--- src/rtl/plic_pkg.sv ---
// plic_pkg -- shared definitions for the PLIC claim arbiter slice.
//   PRIO_W_DEFAULT : default priority width in bits
//   ADDR_*         : register byte offsets (priority[i] lives at 4*i, i >= 1)
//   reg_sel_e      : decoded register target of a bus access
//   decode_addr()  : maps a byte address to a register target
package plic_pkg;

  localparam int unsigned PRIO_W_DEFAULT = 3;

  localparam logic [6:0] ADDR_PENDING = 7'h40;
  localparam logic [6:0] ADDR_ENABLE  = 7'h44;
  localparam logic [6:0] ADDR_THRESH  = 7'h48;
  localparam logic [6:0] ADDR_CLAIM   = 7'h4C;

  typedef enum logic [2:0] {
    SEL_NONE,
    SEL_PRIO,
    SEL_PENDING,
    SEL_ENABLE,
    SEL_THRESH,
    SEL_CLAIM
  } reg_sel_e;

  // Misaligned addresses and priority slots beyond nsrc decode as unmapped.
  function automatic reg_sel_e decode_addr(input logic [6:0] addr, input int unsigned nsrc);
    reg_sel_e sel;
    sel = SEL_NONE;
    if (addr[1:0] == 2'b00) begin
      case (addr)
        ADDR_PENDING: sel = SEL_PENDING;
        ADDR_ENABLE:  sel = SEL_ENABLE;
        ADDR_THRESH:  sel = SEL_THRESH;
        ADDR_CLAIM:   sel = SEL_CLAIM;
        default: begin
          if ((addr < ADDR_PENDING) && (addr[6:2] != 5'd0) && (32'(addr[6:2]) <= nsrc))
            sel = SEL_PRIO;
        end
      endcase
    end
    return sel;
  endfunction

endpackage

--- src/rtl/plic_claim_arbiter_if.sv ---
// plic_claim_arbiter_if -- gateway handshake and register bus of the arbiter.
//   gw_valid    : per-source valid from the level gateways (bit i-1 = ID i)
//   gw_ready    : per-source ready back to the gateways
//   gw_complete : per-source one-cycle completion pulse
//   reg_wen/reg_ren/reg_addr/reg_wdata : register access request
//   reg_rdata/reg_rvalid               : registered read response
// Modports: master = bus/gateway side, slave = arbiter.
interface plic_claim_arbiter_if #(
  parameter int unsigned NSRC = 7
);
  logic [NSRC-1:0] gw_valid;
  logic [NSRC-1:0] gw_ready;
  logic [NSRC-1:0] gw_complete;
  logic            reg_wen;
  logic            reg_ren;
  logic [6:0]      reg_addr;
  logic [31:0]     reg_wdata;
  logic [31:0]     reg_rdata;
  logic            reg_rvalid;

  modport master (
    output gw_valid, reg_wen, reg_ren, reg_addr, reg_wdata,
    input  gw_ready, gw_complete, reg_rdata, reg_rvalid
  );

  modport slave (
    input  gw_valid, reg_wen, reg_ren, reg_addr, reg_wdata,
    output gw_ready, gw_complete, reg_rdata, reg_rvalid
  );
endinterface

--- src/rtl/plic_max_tree.sv ---
// plic_max_tree -- combinational selection of the best eligible source.
//   eligible : per-source eligibility (bit i-1 = ID i)
//   prio     : per-source priority
//   best     : highest-priority eligible ID, lowest ID on ties, 0 if none
module plic_max_tree #(
  parameter int unsigned NSRC   = 7,
  parameter int unsigned PRIO_W = 3,
  parameter int unsigned ID_W   = $clog2(NSRC + 1)
) (
  input  logic [NSRC-1:0]             eligible,
  input  logic [NSRC-1:0][PRIO_W-1:0] prio,
  output logic [ID_W-1:0]             best
);

  logic [PRIO_W-1:0] best_prio;
  logic              found;

  // Scan upward with a strict compare so an equal priority never displaces
  // a lower ID already selected.
  always_comb begin
    best      = '0;
    best_prio = '0;
    found     = 1'b0;
    for (int unsigned i = 0; i < NSRC; i++) begin
      if (eligible[i] && (!found || (prio[i] > best_prio))) begin
        found     = 1'b1;
        best_prio = prio[i];
        best      = ID_W'(i + 1);
      end
    end
  end

endmodule

--- src/rtl/plic_claim_arbiter.sv ---
// plic_claim_arbiter -- single-context PLIC pending/enable/priority store with
// claim/complete handling.
//   clk   : clock, all state on rising edge
//   reset : asynchronous active-high reset
//   bus   : plic_claim_arbiter_if.slave (gateway handshake + register bus)
//   irq   : registered external interrupt request (best != 0)
// Register map: 4*i priority[i] (i=1..NSRC), 0x40 pending (RO), 0x44 enable,
// 0x48 threshold, 0x4C claim (read) / complete (write).
// Build option: define PLIC_THRESHOLD_EN to make threshold a PRIO_W-bit
// register; otherwise threshold is constant 0 and writes to it are ignored.
module plic_claim_arbiter
  import plic_pkg::*;
#(
  parameter int unsigned NSRC   = 7,
  parameter int unsigned PRIO_W = PRIO_W_DEFAULT
) (
  input  logic                clk,
  input  logic                reset,
  plic_claim_arbiter_if.slave bus,
  output logic                irq
);

  localparam int unsigned ID_W = $clog2(NSRC + 1);

  logic [NSRC-1:0]             pending;
  logic [NSRC-1:0]             enable;
  logic [NSRC-1:0][PRIO_W-1:0] prio;
  logic [PRIO_W-1:0]           threshold;
  logic [NSRC-1:0]             eligible;
  logic [NSRC-1:0]             set_mask;
  logic [NSRC-1:0]             clr_mask;
  logic [NSRC-1:0]             cmp_mask;
  logic [NSRC-1:0]             prio_sel;
  logic [NSRC-1:0]             complete_q;
  logic [ID_W-1:0]             best;
  logic [31:0]                 rdata_n;
  logic [31:0]                 rdata_q;
  logic                        rvalid_q;
  reg_sel_e                    wsel;
  reg_sel_e                    rsel;

  assign wsel = bus.reg_wen ? decode_addr(bus.reg_addr, NSRC) : SEL_NONE;
  assign rsel = bus.reg_ren ? decode_addr(bus.reg_addr, NSRC) : SEL_NONE;

  assign bus.gw_ready    = ~pending;
  assign bus.gw_complete = complete_q;
  assign bus.reg_rdata   = rdata_q;
  assign bus.reg_rvalid  = rvalid_q;

  // A set can never hit the claimed source (its ready is low), so set and
  // clear masks are disjoint and may be applied together.
  assign set_mask = bus.gw_valid & ~pending;

  always_comb begin
    eligible = '0;
    prio_sel = '0;
    clr_mask = '0;
    cmp_mask = '0;
    for (int unsigned i = 0; i < NSRC; i++) begin
      eligible[i] = pending[i] & enable[i] & (prio[i] > threshold);
      prio_sel[i] = (32'(bus.reg_addr[6:2]) == (i + 1));
      if ((rsel == SEL_CLAIM) && (32'(best) == (i + 1)))
        clr_mask[i] = 1'b1;
      if ((wsel == SEL_CLAIM) && (bus.reg_wdata == (i + 1)))
        cmp_mask[i] = 1'b1;
    end
  end

  plic_max_tree #(
    .NSRC   (NSRC),
    .PRIO_W (PRIO_W),
    .ID_W   (ID_W)
  ) u_max_tree (
    .eligible (eligible),
    .prio     (prio),
    .best     (best)
  );

  // Read data is taken from pre-edge state, so a simultaneous write to the
  // same register is seen only by later reads.
  always_comb begin
    rdata_n = '0;
    case (rsel)
      SEL_PRIO: begin
        for (int unsigned i = 0; i < NSRC; i++)
          if (prio_sel[i]) rdata_n = 32'(prio[i]);
      end
      SEL_PENDING: rdata_n = 32'(pending);
      SEL_ENABLE:  rdata_n = 32'(enable);
      SEL_THRESH:  rdata_n = 32'(threshold);
      SEL_CLAIM:   rdata_n = 32'(best);
      default:     rdata_n = '0;
    endcase
  end

  always_ff @(posedge clk or posedge reset) begin
    if (reset) begin
      pending    <= '0;
      enable     <= '0;
      prio       <= '0;
      irq        <= 1'b0;
      rdata_q    <= '0;
      rvalid_q   <= 1'b0;
      complete_q <= '0;
    end else begin
      pending    <= (pending | set_mask) & ~clr_mask;
      irq        <= (best != '0);
      rvalid_q   <= bus.reg_ren;
      complete_q <= cmp_mask;
      if (bus.reg_ren)
        rdata_q <= rdata_n;
      if (wsel == SEL_ENABLE)
        enable <= bus.reg_wdata[NSRC-1:0];
      for (int unsigned i = 0; i < NSRC; i++)
        if ((wsel == SEL_PRIO) && prio_sel[i])
          prio[i] <= bus.reg_wdata[PRIO_W-1:0];
    end
  end

`ifdef PLIC_THRESHOLD_EN
  always_ff @(posedge clk or posedge reset) begin
    if (reset)
      threshold <= '0;
    else if (wsel == SEL_THRESH)
      threshold <= bus.reg_wdata[PRIO_W-1:0];
  end
`else
  assign threshold = '0;
`endif

endmodule

--- src/flat_wrapper.sv ---
// flat-port wrapper written by rule: the top's interface ports become plain ports
module plic_claim_arbiter_flat import plic_pkg::*;
#(
  parameter int unsigned NSRC   = 7,
  parameter int unsigned PRIO_W = PRIO_W_DEFAULT
)
  (clk, reset, irq, bus_gw_valid, bus_reg_wen, bus_reg_ren, bus_reg_addr, bus_reg_wdata, bus_gw_ready, bus_gw_complete, bus_reg_rdata, bus_reg_rvalid);
  plic_claim_arbiter_if #(.NSRC(NSRC)) bus_i ();
  input  logic clk;
  input  logic reset;
  output logic irq;
  input wire logic [$bits(bus_i.gw_valid)-1:0] bus_gw_valid;
  input wire logic [$bits(bus_i.reg_wen)-1:0] bus_reg_wen;
  input wire logic [$bits(bus_i.reg_ren)-1:0] bus_reg_ren;
  input wire logic [$bits(bus_i.reg_addr)-1:0] bus_reg_addr;
  input wire logic [$bits(bus_i.reg_wdata)-1:0] bus_reg_wdata;
  output wire logic [$bits(bus_i.gw_ready)-1:0] bus_gw_ready;
  output wire logic [$bits(bus_i.gw_complete)-1:0] bus_gw_complete;
  output wire logic [$bits(bus_i.reg_rdata)-1:0] bus_reg_rdata;
  output wire logic [$bits(bus_i.reg_rvalid)-1:0] bus_reg_rvalid;
  assign bus_i.gw_valid = bus_gw_valid;
  assign bus_i.reg_wen = bus_reg_wen;
  assign bus_i.reg_ren = bus_reg_ren;
  assign bus_i.reg_addr = bus_reg_addr;
  assign bus_i.reg_wdata = bus_reg_wdata;
  assign bus_gw_ready = bus_i.gw_ready;
  assign bus_gw_complete = bus_i.gw_complete;
  assign bus_reg_rdata = bus_i.reg_rdata;
  assign bus_reg_rvalid = bus_i.reg_rvalid;
  plic_claim_arbiter #(.NSRC(NSRC), .PRIO_W(PRIO_W)) u_core (.clk(clk), .reset(reset), .bus(bus_i), .irq(irq));
endmodule
--- config.mk ---
export PLATFORM = ihp-sg13g2
export DESIGN_NAME = plic_claim_arbiter_flat
export DESIGN_NICKNAME = d
export VERILOG_FILES = /design/src/rtl/plic_pkg.sv /design/src/rtl/plic_claim_arbiter_if.sv /design/src/rtl/plic_max_tree.sv /design/src/rtl/plic_claim_arbiter.sv /design/src/flat_wrapper.sv
export SDC_FILE = /design/constraint.sdc
export NUM_CORES = 1
export LEC_CHECK = 0
export BUFFER_PORTS_ARGS = -buffer_cell sg13g2_buf_4
export CELL_PAD_IN_SITES_DETAIL_PLACEMENT = 1
export CELL_PAD_IN_SITES_GLOBAL_PLACEMENT = 2
export CORE_MARGIN = 20
export CORE_UTILIZATION = 37
export CTS_BUF_LIST = sg13g2_buf_4 sg13g2_buf_8
export DETAILED_ROUTE_END_ITERATION = 16
export GPL_TIMING_DRIVEN = 0
export PLACE_DENSITY_LB_ADDON = 0.1
export SLEW_MARGIN = 20
export SYNTH_ARGS = -nofsm -noshare
export SYNTH_HDL_FRONTEND = slang
export SYNTH_SLANG_ARGS = --single-unit
export TNS_END_PERCENT = 100
--- constraint.sdc ---
create_clock -name clk -period 5.25 [get_ports clk]
set_clock_uncertainty 0.2 [all_clocks]
set_input_delay 1.3125 -clock clk [delete_from_list [all_inputs] [get_ports clk]]
set_output_delay 1.3125 -clock clk [all_outputs]
set_load 0.02 [all_outputs]
======== Word-level counts from Yosys, hierarchy flattened ========
Index checks and enable logic that the tools add are counted.
storage, ports and cells
  flip-flop bits (word level) ............. 76
  output and inout port bits .............. 48
cells by class
  order comparisons ....................... 15
  muxes and demuxes ....................... 46
  eq/ne operators ......................... 32
  bitwise gates (word level) .............. 19
  reductions and logical operators ........ 44
operator list
  operator                                                              number
  32-bit by 3-bit == test with 1-bit output, second input constant      4
  32-bit by 2-bit == test with 1-bit output, second input constant      2
  3-bit two-way mux                                                     21
  32-bit by 1-bit == test with 1-bit output, second input constant      1
  1-bit logical AND                                                     29
  7-bit == test, second input constant                                  4
  7-bit case mux with 4 select lines                                    1
  1-bit two-way mux                                                     22
  3-bit by 1-bit > comparator with 1-bit output, second input constant  7
  5-bit by 3-bit == test with 1-bit output, second input constant       4
  3-bit == test, second input constant                                  6
  3-bit > comparator                                                    6
  3-bit by 2-bit == test with 1-bit output, second input constant       5
  1-bit bitwise AND                                                     14
  7-bit bitwise AND                                                     2
  7-bit inverter                                                        2
  3-bit case mux with 4 select lines                                    1
  5-bit by 2-bit == test with 1-bit output, second input constant       2
  3-bit by 1-bit == test with 1-bit output, second input constant       3
  7-bit less-than comparator, second input constant                     1
  7-bit bitwise OR                                                      1
  1-bit zero test                                                       6
  1-bit logical OR                                                      6
  5-bit by 1-bit == test with 1-bit output, second input constant       1
  other kinds (5)                                                       5

======== Depth between registers and ports, before layout ========
Gate-level depths: netlist (run 1).
  word-level depth ........................ 32
  depth in mapped cells ................... 19
  mapped depth without buffers ............ 14

======== Cells and area by module ========
Synthesis (run 1) repeated with hierarchy kept, for this count alone.
unflattened totals
  cells, all modules ...................... 468
  area, all modules ....................... 6759.7 um^2
modules (own cells, without submodules)
  module              seq. area each (um^2)  times used  area each (um^2)  cells each
  plic_claim_arbiter  2498.4                 1           4887.7            285
  plic_max_tree       0.0                    1           1872.0            183

======== Least setup slack after synthesis (run 1) ========
OpenSTA, ideal clock, no wires.
  path type ............................... flip-flop to flip-flop
  start point ............................. register u_core.pending[0]
  end point ............................... register u_core.rdata_q[1] (netlist: u_core.bus.reg_rdata[1])
  setup slack ............................. 2.414 ns
  setup time .............................. 0.139 ns
  stages on the path, launching flop included .. 19
  arrival time ............................ 2.498 ns
  required time ........................... 4.911 ns
  path through ............................ dfrbpq_1 > buf_8 > nand3_1 > a221oi_1 > a221oi_1 > buf_4 > a221oi_1 > or3_1 > a221oi_1 > a221oi_1 > mux2_1 > or2_1 > a22oi_1 > buf_4 > mux2_1 > a221oi_1 > buf_2 > nor2_2 > a221oi_1
on the way
  longest elaborated chain between the ends .. 28
ends and longest elaborated chain
  what                                                    RTL line                   source
  start, declared                                         plic_claim_arbiter.sv:25   logic [NSRC-1:0] pending;
  start signal, assigned                                  plic_claim_arbiter.sv:106  pending <= (pending | set_mask) & ~clr_mask;
  1-bit bitwise AND * (2 in series)                       plic_claim_arbiter.sv:60   eligible[i] = pending[i] & enable[i] & (prio[i] > threshold);
  3-bit two-way mux or 1-bit two-way mux (tied branches)  plic_max_tree.sv:25        if (eligible[i] && (!found || (prio[i] > best_prio))) begin
  3-bit > comparator or 1-bit zero test (tied branches)   plic_max_tree.sv:25
  1-bit logical OR                                        plic_max_tree.sv:25
  1-bit logical AND                                       plic_max_tree.sv:25
  3-bit two-way mux or 1-bit two-way mux (tied branches)  plic_max_tree.sv:25
  3-bit > comparator or 1-bit zero test (tied branches)   plic_max_tree.sv:25
  1-bit logical OR                                        plic_max_tree.sv:25
  [... 11 more ...]                                       -
  1-bit logical OR                                        plic_max_tree.sv:25
  1-bit logical AND                                       plic_max_tree.sv:25
  3-bit two-way mux or 1-bit two-way mux (tied branches)  plic_max_tree.sv:25
  3-bit > comparator or 1-bit zero test (tied branches)   plic_max_tree.sv:25
  1-bit logical OR                                        plic_max_tree.sv:25
  1-bit logical AND                                       plic_max_tree.sv:25
  3-bit two-way mux *                                     plic_max_tree.sv:25
  7-bit case mux with 4 select lines *                    plic_claim_arbiter.sv:83   case (rsel)
  end signal, assigned                                    plic_claim_arbiter.sv:111  rdata_q <= rdata_n;
  end, declared                                           plic_claim_arbiter.sv:37   logic [31:0] rdata_q;
Mark *: on every way between the ends. The rest lies on a longest branch, timed or not.
A chain may end at the register's enable or synchronous reset.

======== Worst setup path in the final report (run 1) ========
  start point ............................. register u_core.prio[1] (netlist name)
  end point ............................... register u_core.pending[2]
on the way
  longest elaborated chain between the ends .. 32
ends and longest elaborated chain
  what                                                    RTL line                   source
  start, declared                                         plic_claim_arbiter.sv:27   logic [NSRC-1:0][PRIO_W-1:0] prio;
  start signal, assigned by index                         plic_claim_arbiter.sv:116  prio[i] <= bus.reg_wdata[PRIO_W-1:0];
  3-bit by 1-bit > comparator with 1-bit output           plic_claim_arbiter.sv:60
  1-bit bitwise AND                                       plic_claim_arbiter.sv:60
  3-bit two-way mux or 1-bit two-way mux (tied branches)  plic_max_tree.sv:25
  3-bit > comparator or 1-bit zero test (tied branches)   plic_max_tree.sv:25
  1-bit logical OR                                        plic_max_tree.sv:25
  1-bit logical AND                                       plic_max_tree.sv:25
  3-bit two-way mux or 1-bit two-way mux (tied branches)  plic_max_tree.sv:25
  3-bit > comparator or 1-bit zero test (tied branches)   plic_max_tree.sv:25
  [... 16 more ...]                                       -
  1-bit logical OR                                        plic_max_tree.sv:25
  1-bit logical AND                                       plic_max_tree.sv:25
  3-bit two-way mux *                                     plic_max_tree.sv:25
  3-bit by 2-bit == test with 1-bit output *              plic_claim_arbiter.sv:62   if ((rsel == SEL_CLAIM) && (32'(best) == (i + 1)))
  1-bit logical AND *                                     plic_claim_arbiter.sv:62
  1-bit two-way mux *                                     plic_claim_arbiter.sv:62
  7-bit inverter *                                        plic_claim_arbiter.sv:106
  7-bit bitwise AND *                                     plic_claim_arbiter.sv:106
Marks and branches as above.

==> results of run 1 <==
## worst max-delay path: stages, from the launching register on
cell and delay (ns):
dfrbpq_1 0.27, nand3_1 0.18, a221oi_1 0.39, a221oi_1 0.15, buf_4 0.14, a221oi_1 0.20
or4_1 0.15, and2_1 0.14, a221oi_1 0.20, o21ai_1 0.36, o21ai_1 0.14, and4_1 0.13
nor4_2 0.22, a21oi_2 0.17, nor4_1 0.33, a22oi_1 0.10
## registers in the layout, indices dropped and copies added (netlist names)
| signal | cells |
|---|---|
| u_core.bus.reg_rvalid | 1 |
| u_core.pending | 7 |
| u_core.bus.reg_rdata | 7 |
| u_core.bus.gw_complete | 7 |
| u_core.irq | 1 |
| u_core.enable | 7 |
| u_core.prio | 21 |
## cell type report
cell class	instances	share of cell area
sequential	51	0.3199
buffer	50	0.05390
tie	25	0.02323
multi-input combinational	307	0.4103
inverter	38	0.02649
clock buffer	9	0.01673
clock inverter	5	0.003485
timing repair buffer	88	0.1459
## logic make-up after synthesis
| kind of cell | after synthesis | synth area share |
|---|---|---|
| AOI/OAI and AO/OA | 98 | 0.1660 |
| buffers and inverters | 88 | 0.09906 |
| DFF | 51 | 0.3943 |
| muxes | 27 | 0.08360 |
| other | 1 | 0.001145 |
| and+or+nand+nor | 182 | 0.2560 |
## worst max-delay path by stage
stage / end / slack [ns] / cells after the start
after floorplan: u_core.bus.reg_rdata[1] / 2.41 / 18
after global placement: u_core.bus.reg_rdata[1] / 1.74 / 17
after detailed placement: u_core.pending[0] / 1.71 / 15
after CTS: u_core.bus.reg_rdata[2] / 1.63 / 17
after global routing: u_core.pending[2] / 1.37 / 15
final: u_core.pending[2] / 1.62 / 15
## cell usage after synthesis, drive strengths merged
master / count / area [um^2]
or4: 1 / 14.52
nand3: 15 / 136.1
or3: 4 / 50.80
dfrbpq: 51 / 2498
a221oi: 19 / 275.8
nor2b: 18 / 166.9
a21oi: 19 / 177.8
and4: 1 / 14.52
nand2: 38 / 275.8
mux4: 2 / 76.20
nand2b: 12 / 108.9
nor3: 15 / 136.1
nand3b: 2 / 25.40
o21ai: 37 / 335.7
tielo: 1 / 7.258
buf: 50 / 420.9
or2: 9 / 81.65
mux2: 25 / 453.6
and3: 6 / 76.20
and2: 9 / 81.65
a21o: 7 / 88.91
nand4: 4 / 43.55
a22oi: 16 / 173.6
nor2: 35 / 257.6
inv: 38 / 206.8
nor4: 13 / 152.4
## layer usage
layer / GRT usage / vias up / part of all wire
Metal5: 0 / - / 0
Metal3: 0.1394 / 53 / 0.46
Metal4: 0 / 0 / 0.011
Metal1: - / 1805 / -
Metal2: 0.2102 / 1677 / 0.53
## stage by stage
| step | area (um^2) | utilization |
|---|---|---|
| CTS | 7809 | 0.4795 |
| detailed placement | 7651 | 0.4698 |
| finish | 7809 | 0.4795 |
| global route | 7809 | 0.4795 |
| floorplan | 6512 | - |
| global placement | 7513 | 0.4613 |
## power by group
part	switching (uW)	internal (uW)
clock	92.8	66.3
sequential	6.77	524
combinational	78.2	58.0
total	178	649
==> results.toml, run 1 <==
[drt]
wl_per_cell_um = 31.60
drc = 0
num_vias = 3535
dr.pass1.iters = 6
wirelength_um = 18110
dr_wl_metal4_um = 199
vias_per_cell = 6.169
wl_metal3_um = 8337
drt_iter0_drc = 157
ant_nets = 0
wl_metal2_um = 9569

[clock_network]
cts.repair.resized = 0
cts_tree = "built"
clk_latency_ns = 0.25
cts.clk_slew.worst_paths_ns = 0.06
postCtsSetupRepairBufs = 0
cts_hold_buf = 0
htreeDepth = 3
cts_buffer_depth = 2
cts_root_buf = "buf_4"
cts_made_buffers = 9
cts_num_sinks = 51

[global_routing]
grt_max_degree = 9
grt_util_all_layers = 0.08541
grt_pass1_vias = 3840
grt_pass1_wl_um = 27240
antenna_found_initial = 0
grt_overflow = 0

[setup_path]
reg2reg_to = "u_core.pending[2]"
endpoint_kind = "flop"
rr_startpoint = "u_core.prio[1]"
rrSetupSlack_ns = 1.62
worstRegToRegCells = 15
startpoint_type = "flop"
worstPathRequired_ns = 5.15
critPathKind = "reg -> reg"
crit_path_max_fanout = 8
worstPathArrival_ns = 3.53
crit_start = "u_core.prio[1]"

[finish]
fill_cells = 1168
area.sequential_mm2 = 0.002498
final_common_cell = "buf_4"
area_growth_syn_to_layout_pct = 23.22
fin_cells = 573
multiInputGateArea_mm2 = 0.003204
num_antenna_cells = 0
final_cell_mix = "buf_4, buf_1, dfrbpq_1"
nNetsFinal = 620
drive_above_1_share = 0.1553

[sta]
rsz0062_at_grt = "no"
layout_setup_ws_ns = 1.616
fin_crit_ns = 3.634
period_share = 0.6922
drv_fanout = 0
hold_slack_ns = 0.1188
worst-slew-pin-transition_ns = 0.6787
timing.fmax_mhz = 275.2
hold_viol_final = 0
slew_viol_final = 0
fin_tns_setup_ns = 0
slew_headroom = 0.7293
setup_viol = 0

[place]
port_buffers = 69
place_inst = 559
hpwl_um = 15050
gp_congestion = 0.5609
dp_slack_ns = 1.709

[flow_run]
max_cap_viol_count = 0

[yosys]
synth_area_per_cell_um2 = 14.18
postSynthCellCount = 447
synth_seq_cells = 51
synth_area_mm2 = 0.006338
ys_seq_area_frac = 0.3943
synth_warnings = 1
ys_types = 33

[status]
status = "complete, no violations"

[floorplan]
fp-row-count = 33
dieHeight_um = 170.9
tapCellCount = 0
io_pins = 98
fp.dieArea_mm2 = 0.02920
fp.dieW_um = 170.9
core_area_mm2 = 0.01629
initial_utilization = 0.3891

[worst_hold_path]
min_from = "u_core.bus.reg_rdata[1]"
min_path_cells = 2
hp-class = "reg -> reg"
hold_end = "u_core.bus.reg_rdata[1]"

[pwr]
power.density_mw_per_mm2 = 105.9
p_leak_uw = 0.5174
total_power_uw = 826.9
irDropWorstVdd_mv = 0.9832
(Power assumes the default switching activity.)
==> inputs of run 2 (changes only) <==
CORE_UTILIZATION = 31   (was 37)
clock period = 2.95 ns   (was 5.25 ns; I/O delays follow)
==> results.toml, run 2 (synthesis results as in run 1) <==
[clock_network]
cts_tree = "built"
cts.clk_slew.worst_paths_ns = 0.03
cts_buffer_depth = 2
clk_latency_ns = 0.18
cts_hold_buf = 0
htreeDepth = 3
cts_num_sinks = 51
cts_made_buffers = 9
cts_root_buf = "buf_8"

[sta]
layout_setup_ws_ns = -0.1834
drv_fanout = 0
worst-slew-pin-transition_ns = 0.7477
timing.fmax_mhz = 319.1
slew_headroom = 0.7018
hold_slack_ns = 0.1220
rsz0062_at_grt = "yes"
slew_viol_final = 0
hold_viol_final = 0
fin_crit_ns = 3.133
period_share = 1.062
setup_viol = 10

[finish]
final_common_cell = "buf_1"
fin_cells = 602
drive_above_1_share = 0.1728
nNetsFinal = 649
top_register = "u_core.prio"
area_growth_syn_to_layout_pct = 29.12
largest_reg_flops = 21
num_antenna_cells = 0
final_cell_mix = "buf_1, buf_4, dfrbpq_1"

[setup_path]
crit_path_max_incr_delay_ns = 0.25
cp_slowest_cell = "a221oi_1"
worstRegToRegCells = 19
cpLargestDelayFamily = "compound AO/OA/AOI/OAI gates"
path_cells = "buf_8 > nand3_1 > a221oi_1 > a221oi_1 > buf_4 > a221oi_1 > or3_1 > a221oi_1 > a221oi_1 > mux2_2 > or2_1 > a22oi_1 > buf_4 > mux2_1 > a221oi_1 > buf_2 > buf_8 > o21ai_1 > o21ai_1"
startpoint_type = "flop"
critPathBufInv = 5
endpoint_kind = "flop"
rr_startpoint = "u_core.enable[0]"
critPathKind = "reg -> reg"
reg2reg_to = "u_core.bus.reg_rdata[0]"
crit_path_max_fanout = 6
rrSetupSlack_ns = -0.18
worstPathArrival_ns = 2.98
cpMostUsedCell = "a221oi_1"
worstPathRequired_ns = 2.80

[pwr]
irDropWorstVdd_mv = 4.921
power.density_mw_per_mm2 = 199.2
p_leak_uw = 0.7264

[floorplan]
initial_utilization = 0.3179
fp-row-count = 37
dieHeight_um = 183.0
io_pins = 98
fp.dieW_um = 183.0
tapCellCount = 0
core_area_mm2 = 0.01994
fp.dieArea_mm2 = 0.03348

[place]
gp_congestion = 0.5941
hpwl_um = 15510
dp_slack_ns = -0.6502
port_buffers = 69
place_inst = 559

[drt]
dr.pass1.iters = 4
drc = 0
wirelength_um = 19060
drt_iter0_drc = 155
wl_per_cell_um = 31.66
num_vias = 3609
vias_per_cell = 5.995
ant_nets = 0

[global_routing]
antenna_found_initial = 0
grt_pass1_vias = 3836
grt_overflow = 0
grt_pass1_wl_um = 28540
grt_util_all_layers = 0.07765
grt_max_degree = 9

[status]
status = "finished with violations"
violations = "setup timing"

[worst_hold_path]
min_path_cells = 2
hold_end = "u_core.bus.reg_rdata[2]"
min_from = "u_core.bus.reg_rdata[2]"
hp-class = "reg -> reg"

[flow_run]
max_cap_viol_count = 0
[run 2: cell count changes in the layout (fill, tap and decap cells not counted), sizes merged]
| cell | delta |
|---|---|
| buf | +29 |
[run 2: what timing repair did]
| item | CTS | global route |
|---|---|---|
| gates cloned | 0 | 0 |
| pin swaps | 20 | 11 |
| gates resized for setup | 13 | 2 |
| setup buffers | 25 | 6 |
| setup endpoints to repair | 11 | 11 |
[run 2: worst reg2reg max path, stage delays in order, from the launching register on]
cell      delay (ns)
dfrbpq_1        0.19
buf_8           0.08
nand3_1         0.11
a221oi_1        0.22
a221oi_1        0.14
buf_4           0.12
a221oi_1        0.20
or3_1           0.15
a221oi_1        0.08
a221oi_1        0.25
mux2_2          0.24
or2_1           0.11
a22oi_1         0.09
buf_4           0.12
mux2_1          0.16
a221oi_1        0.16
buf_2           0.14
buf_8           0.08
o21ai_1         0.06
o21ai_1         0.10
[run 2: how the worst max path moves through the flow]
| stage | start | endpoint | slack (ns) | depth (start not counted) |
|---|---|---|---|---|
| 4_1_cts | u_core.enable[0] | u_core.pending[2] | -0.18 | 19 |
| 3_5_place_dp | u_core.pending[0] | u_core.pending[0] | -0.65 | 18 |
| 6_report | u_core.enable[0] | u_core.bus.reg_rdata[0] | -0.18 | 19 |
| 5_1_grt | u_core.enable[0] | u_core.pending[0] | -0.41 | 20 |
| 2_1_floorplan | u_core.pending[0] | u_core.bus.reg_rdata[1] | 0.11 | 18 |
| 3_3_place_gp | u_core.prio[1] | u_core.pending[0] | -0.64 | 15 |
[run 2: report_power, final]
part | switching, uW | total [uW] | internal, uW
sequential | 11.7 | 950 | 938
combinational | 146 | 265 | 119
clock | 184 | 415 | 230
total | 342 | 1630 | 1290
[run 2: per-stage QoR]
step / utilization / total power [uW] / setup TNS, ns / area (um^2)
floorplan: - / 1101 / 0 / 6512
global placement: 0.3768 / 1192 / -5.386 / 7513
detailed placement: 0.3837 / 1199 / -5.604 / 7651
CTS: 0.4084 / 1636 / -1.417 / 8143
global route: 0.4104 / 1695 / -3.776 / 8183
finish: 0.4104 / 1630 / -1.470 / 8183
[run 2: cell type report]
class | count | area [um^2]
Multi-Input combinational cell | 307 | 3242
Fill cell | 1442 | 11760
Clock buffer | 9 | 212.3
Tie cell | 25 | 181.4
Inverter | 38 | 206.8
Timing Repair Buffer | 117 | 1388
Clock inverter | 5 | 27.22
Buffer | 50 | 420.9
Sequential cell | 51 | 2504
[run 2: metal layers]
| metal | global-route usage | wire length, um | vias to the layer above |
|---|---|---|---|
| Metal5 | 0 | 0 | - |
| Metal4 | 0.0006723 | 597 | 0 |
| Metal3 | 0.1265 | 8768 | 73 |
| Metal1 | - | - | 1863 |
| Metal2 | 0.1908 | 9695 | 1673 |
==> inputs of run 3 (changes only) <==
ABC_AREA = 1   (was unset)
CORE_UTILIZATION = 29   (was 31)
==> results.toml, run 3 <==
[drt]
drt_iter0_drc = 132
vias_per_cell = 5.425
drc = 0
num_vias = 3461
dr.pass1.iters = 4
ant_nets = 0
wirelength_um = 17810
wl_per_cell_um = 27.92

[clock_network]
cts_buffer_depth = 2
cts_made_buffers = 9
cts_root_buf = "buf_8"
cts_num_sinks = 51
cts.clk_slew.worst_paths_ns = 0.03
clk_latency_ns = 0.18
cts_tree = "built"
htreeDepth = 3
cts_hold_buf = 0

[yosys]
postSynthCellCount = 443
synth_warnings = 1
ys_types = 26
synth_area_per_cell_um2 = 13.07
synth_area_mm2 = 0.005790
synth_flop_cell = "dfrbpq_1"
ys_top_cells_by_area = "dfrbpq_1, nand2_1, o21ai_1, nor2_1, nand3_1"
ys_seq_area_frac = 0.4316
synth_seq_cells = 51
netlist.area_leader.share = 0.4316
post-synth-top-count-cell = "nand2_1"
netlist_top_cells_count = "nand2_1, dfrbpq_1, inv_1"
synth_area_leader_cell = "dfrbpq_1"

[sta]
fin_tns_setup_ns = -3.289
slew_viol_final = 0
drv_fanout = 0
fin_crit_ns = 3.325
worst-slew-pin-transition_ns = 0.4651
slew_headroom = 0.8145
hold_viol_final = 0
timing.fmax_mhz = 300.8
layout_setup_ws_ns = -0.3749
rsz0062_at_grt = "yes"
setup_viol = 11
period_share = 1.127

[status]
status = "finished with violations"
violations = "setup timing"

[global_routing]
grt_util_all_layers = 0.07320
grt_max_degree = 9
antenna_found_initial = 0
grt_pass1_wl_um = 27410
grt_pass1_vias = 3826
grt_overflow = 0

[finish]
num_antenna_cells = 0
top_register = "u_core.prio"
final_cell_mix = "buf_1, buf_4, nand2_1"
fill_cells = 1447
area_growth_syn_to_layout_pct = 38.45
largest_reg_flops = 21
final_common_cell = "buf_1"
nNetsFinal = 685
drive_above_1_share = 0.2461

[floorplan]
fp.dieW_um = 181.3
initial_utilization = 0.3015
fp.dieArea_mm2 = 0.03287
dieHeight_um = 181.3
tapCellCount = 0
core_area_mm2 = 0.01920
fp-row-count = 36
io_pins = 98

[setup_path]
startpoint_type = "flop"
cpMostUsedCell = "nand2_2"
cp_slowest_cell = "dfrbpq_2"
critPathBufInv = 5
crit_path_max_incr_delay_ns = 0.21
endpoint_kind = "flop"
worstPathArrival_ns = 3.19
worstRegToRegCells = 40
crit_path_max_fanout = 5
crit_cells = 40
cpLargestDelayFamily = "simple AND/OR/NAND/NOR gates"
critPathKind = "reg -> reg"
worstPathRequired_ns = 2.81

[worst_hold_path]
hp-class = "reg -> reg"
min_path_cells = 2

[flow_run]
max_cap_viol_count = 0

[place]
port_buffers = 72
dp_slack_ns = -0.4040
hpwl_um = 13970
gp_congestion = 0.5983

[pwr]
p_leak_uw = 0.6776
power.density_mw_per_mm2 = 193.1
irDropWorstVdd_mv = 2.018
-- run 3: per-layer routing --
| metal | up-vias | routed length (um) | global-route usage |
|---|---|---|---|
| Metal2 | 1589 | 9512 | 0.1826 |
| Metal1 | 1847 | - | - |
| Metal3 | 25 | 8094 | 0.1176 |
| Metal5 | - | 0 | 0 |
| Metal4 | 0 | 206 | 0 |
-- run 3: kinds of logic after synthesis --
family                 synth area share
DFF                              0.4316
muxes                          0.006268
other                          0.001254
and+or+nand+nor                  0.3551
AOI/OAI and AO/OA                0.1212
buffers and inverters           0.08462
-- run 3: area by class of cell --
| cell class | instances | area (um^2) | share of cell area |
|---|---|---|---|
| multi-input cells | 311 | 2928 | 0.3653 |
| flip-flops and latches | 51 | 2506 | 0.3126 |
| repair buffers | 157 | 1669 | 0.2082 |
| inverters | 51 | 281.2 | 0.03508 |
| clock buffers | 9 | 212.3 | 0.02648 |
| plain buffers | 29 | 210.5 | 0.02626 |
| tie cells | 25 | 181.4 | 0.02263 |
| clock inverters | 5 | 27.22 | 0.003395 |
-- run 3: path summary, 6_finish.rpt --
kind | start | endpoint | slack [ns]
max | u_core.pending[0] | u_core.pending[6] | -0.37
min | u_core.bus.reg_rdata[4] | u_core.bus.reg_rdata[4] | 0.1
max in group asynchronous | reset | u_core.prio[19] | 1.16
min in group asynchronous | reset | u_core.prio[16] | 0.75
min reg2reg | u_core.bus.reg_rdata[4] | u_core.bus.reg_rdata[4] | 0.1
max reg2reg | u_core.pending[0] | u_core.pending[6] | -0.37
-- run 3: what timing repair did --
action | in CTS | in global routing
gates resized for setup | 18 | 26
pin swaps | 14 | 24
setup buffers | 63 | 15
setup endpoints to repair | 11 | 11
-- run 3: worst min-delay path, stage by stage (launching register included) --
cell and delay [ns]:
dfrbpq_1 0.18, inv_1 0.03, o21ai_1 0.05
-- run 3: through the flow --
stage	cells	hold WS, ns	util	cell area [um^2]	total power (uW)
final	638	0.09593	0.4174	8016	1548
after CTS	629	0.09928	0.4094	7862	1549
after detailed placement	552	0.08877	0.3699	7103	1119
after global routing	638	0.1164	0.4174	8016	1600
after floorplan	467	0.07832	-	5964	1045
after global placement	539	0.08853	0.3650	7009	1113
-- run 3: where the power goes --
part	switching (uW)	internal [uW]
clock	185	230
combinational	102	81.2
sequential	10.7	938
total	298	1250
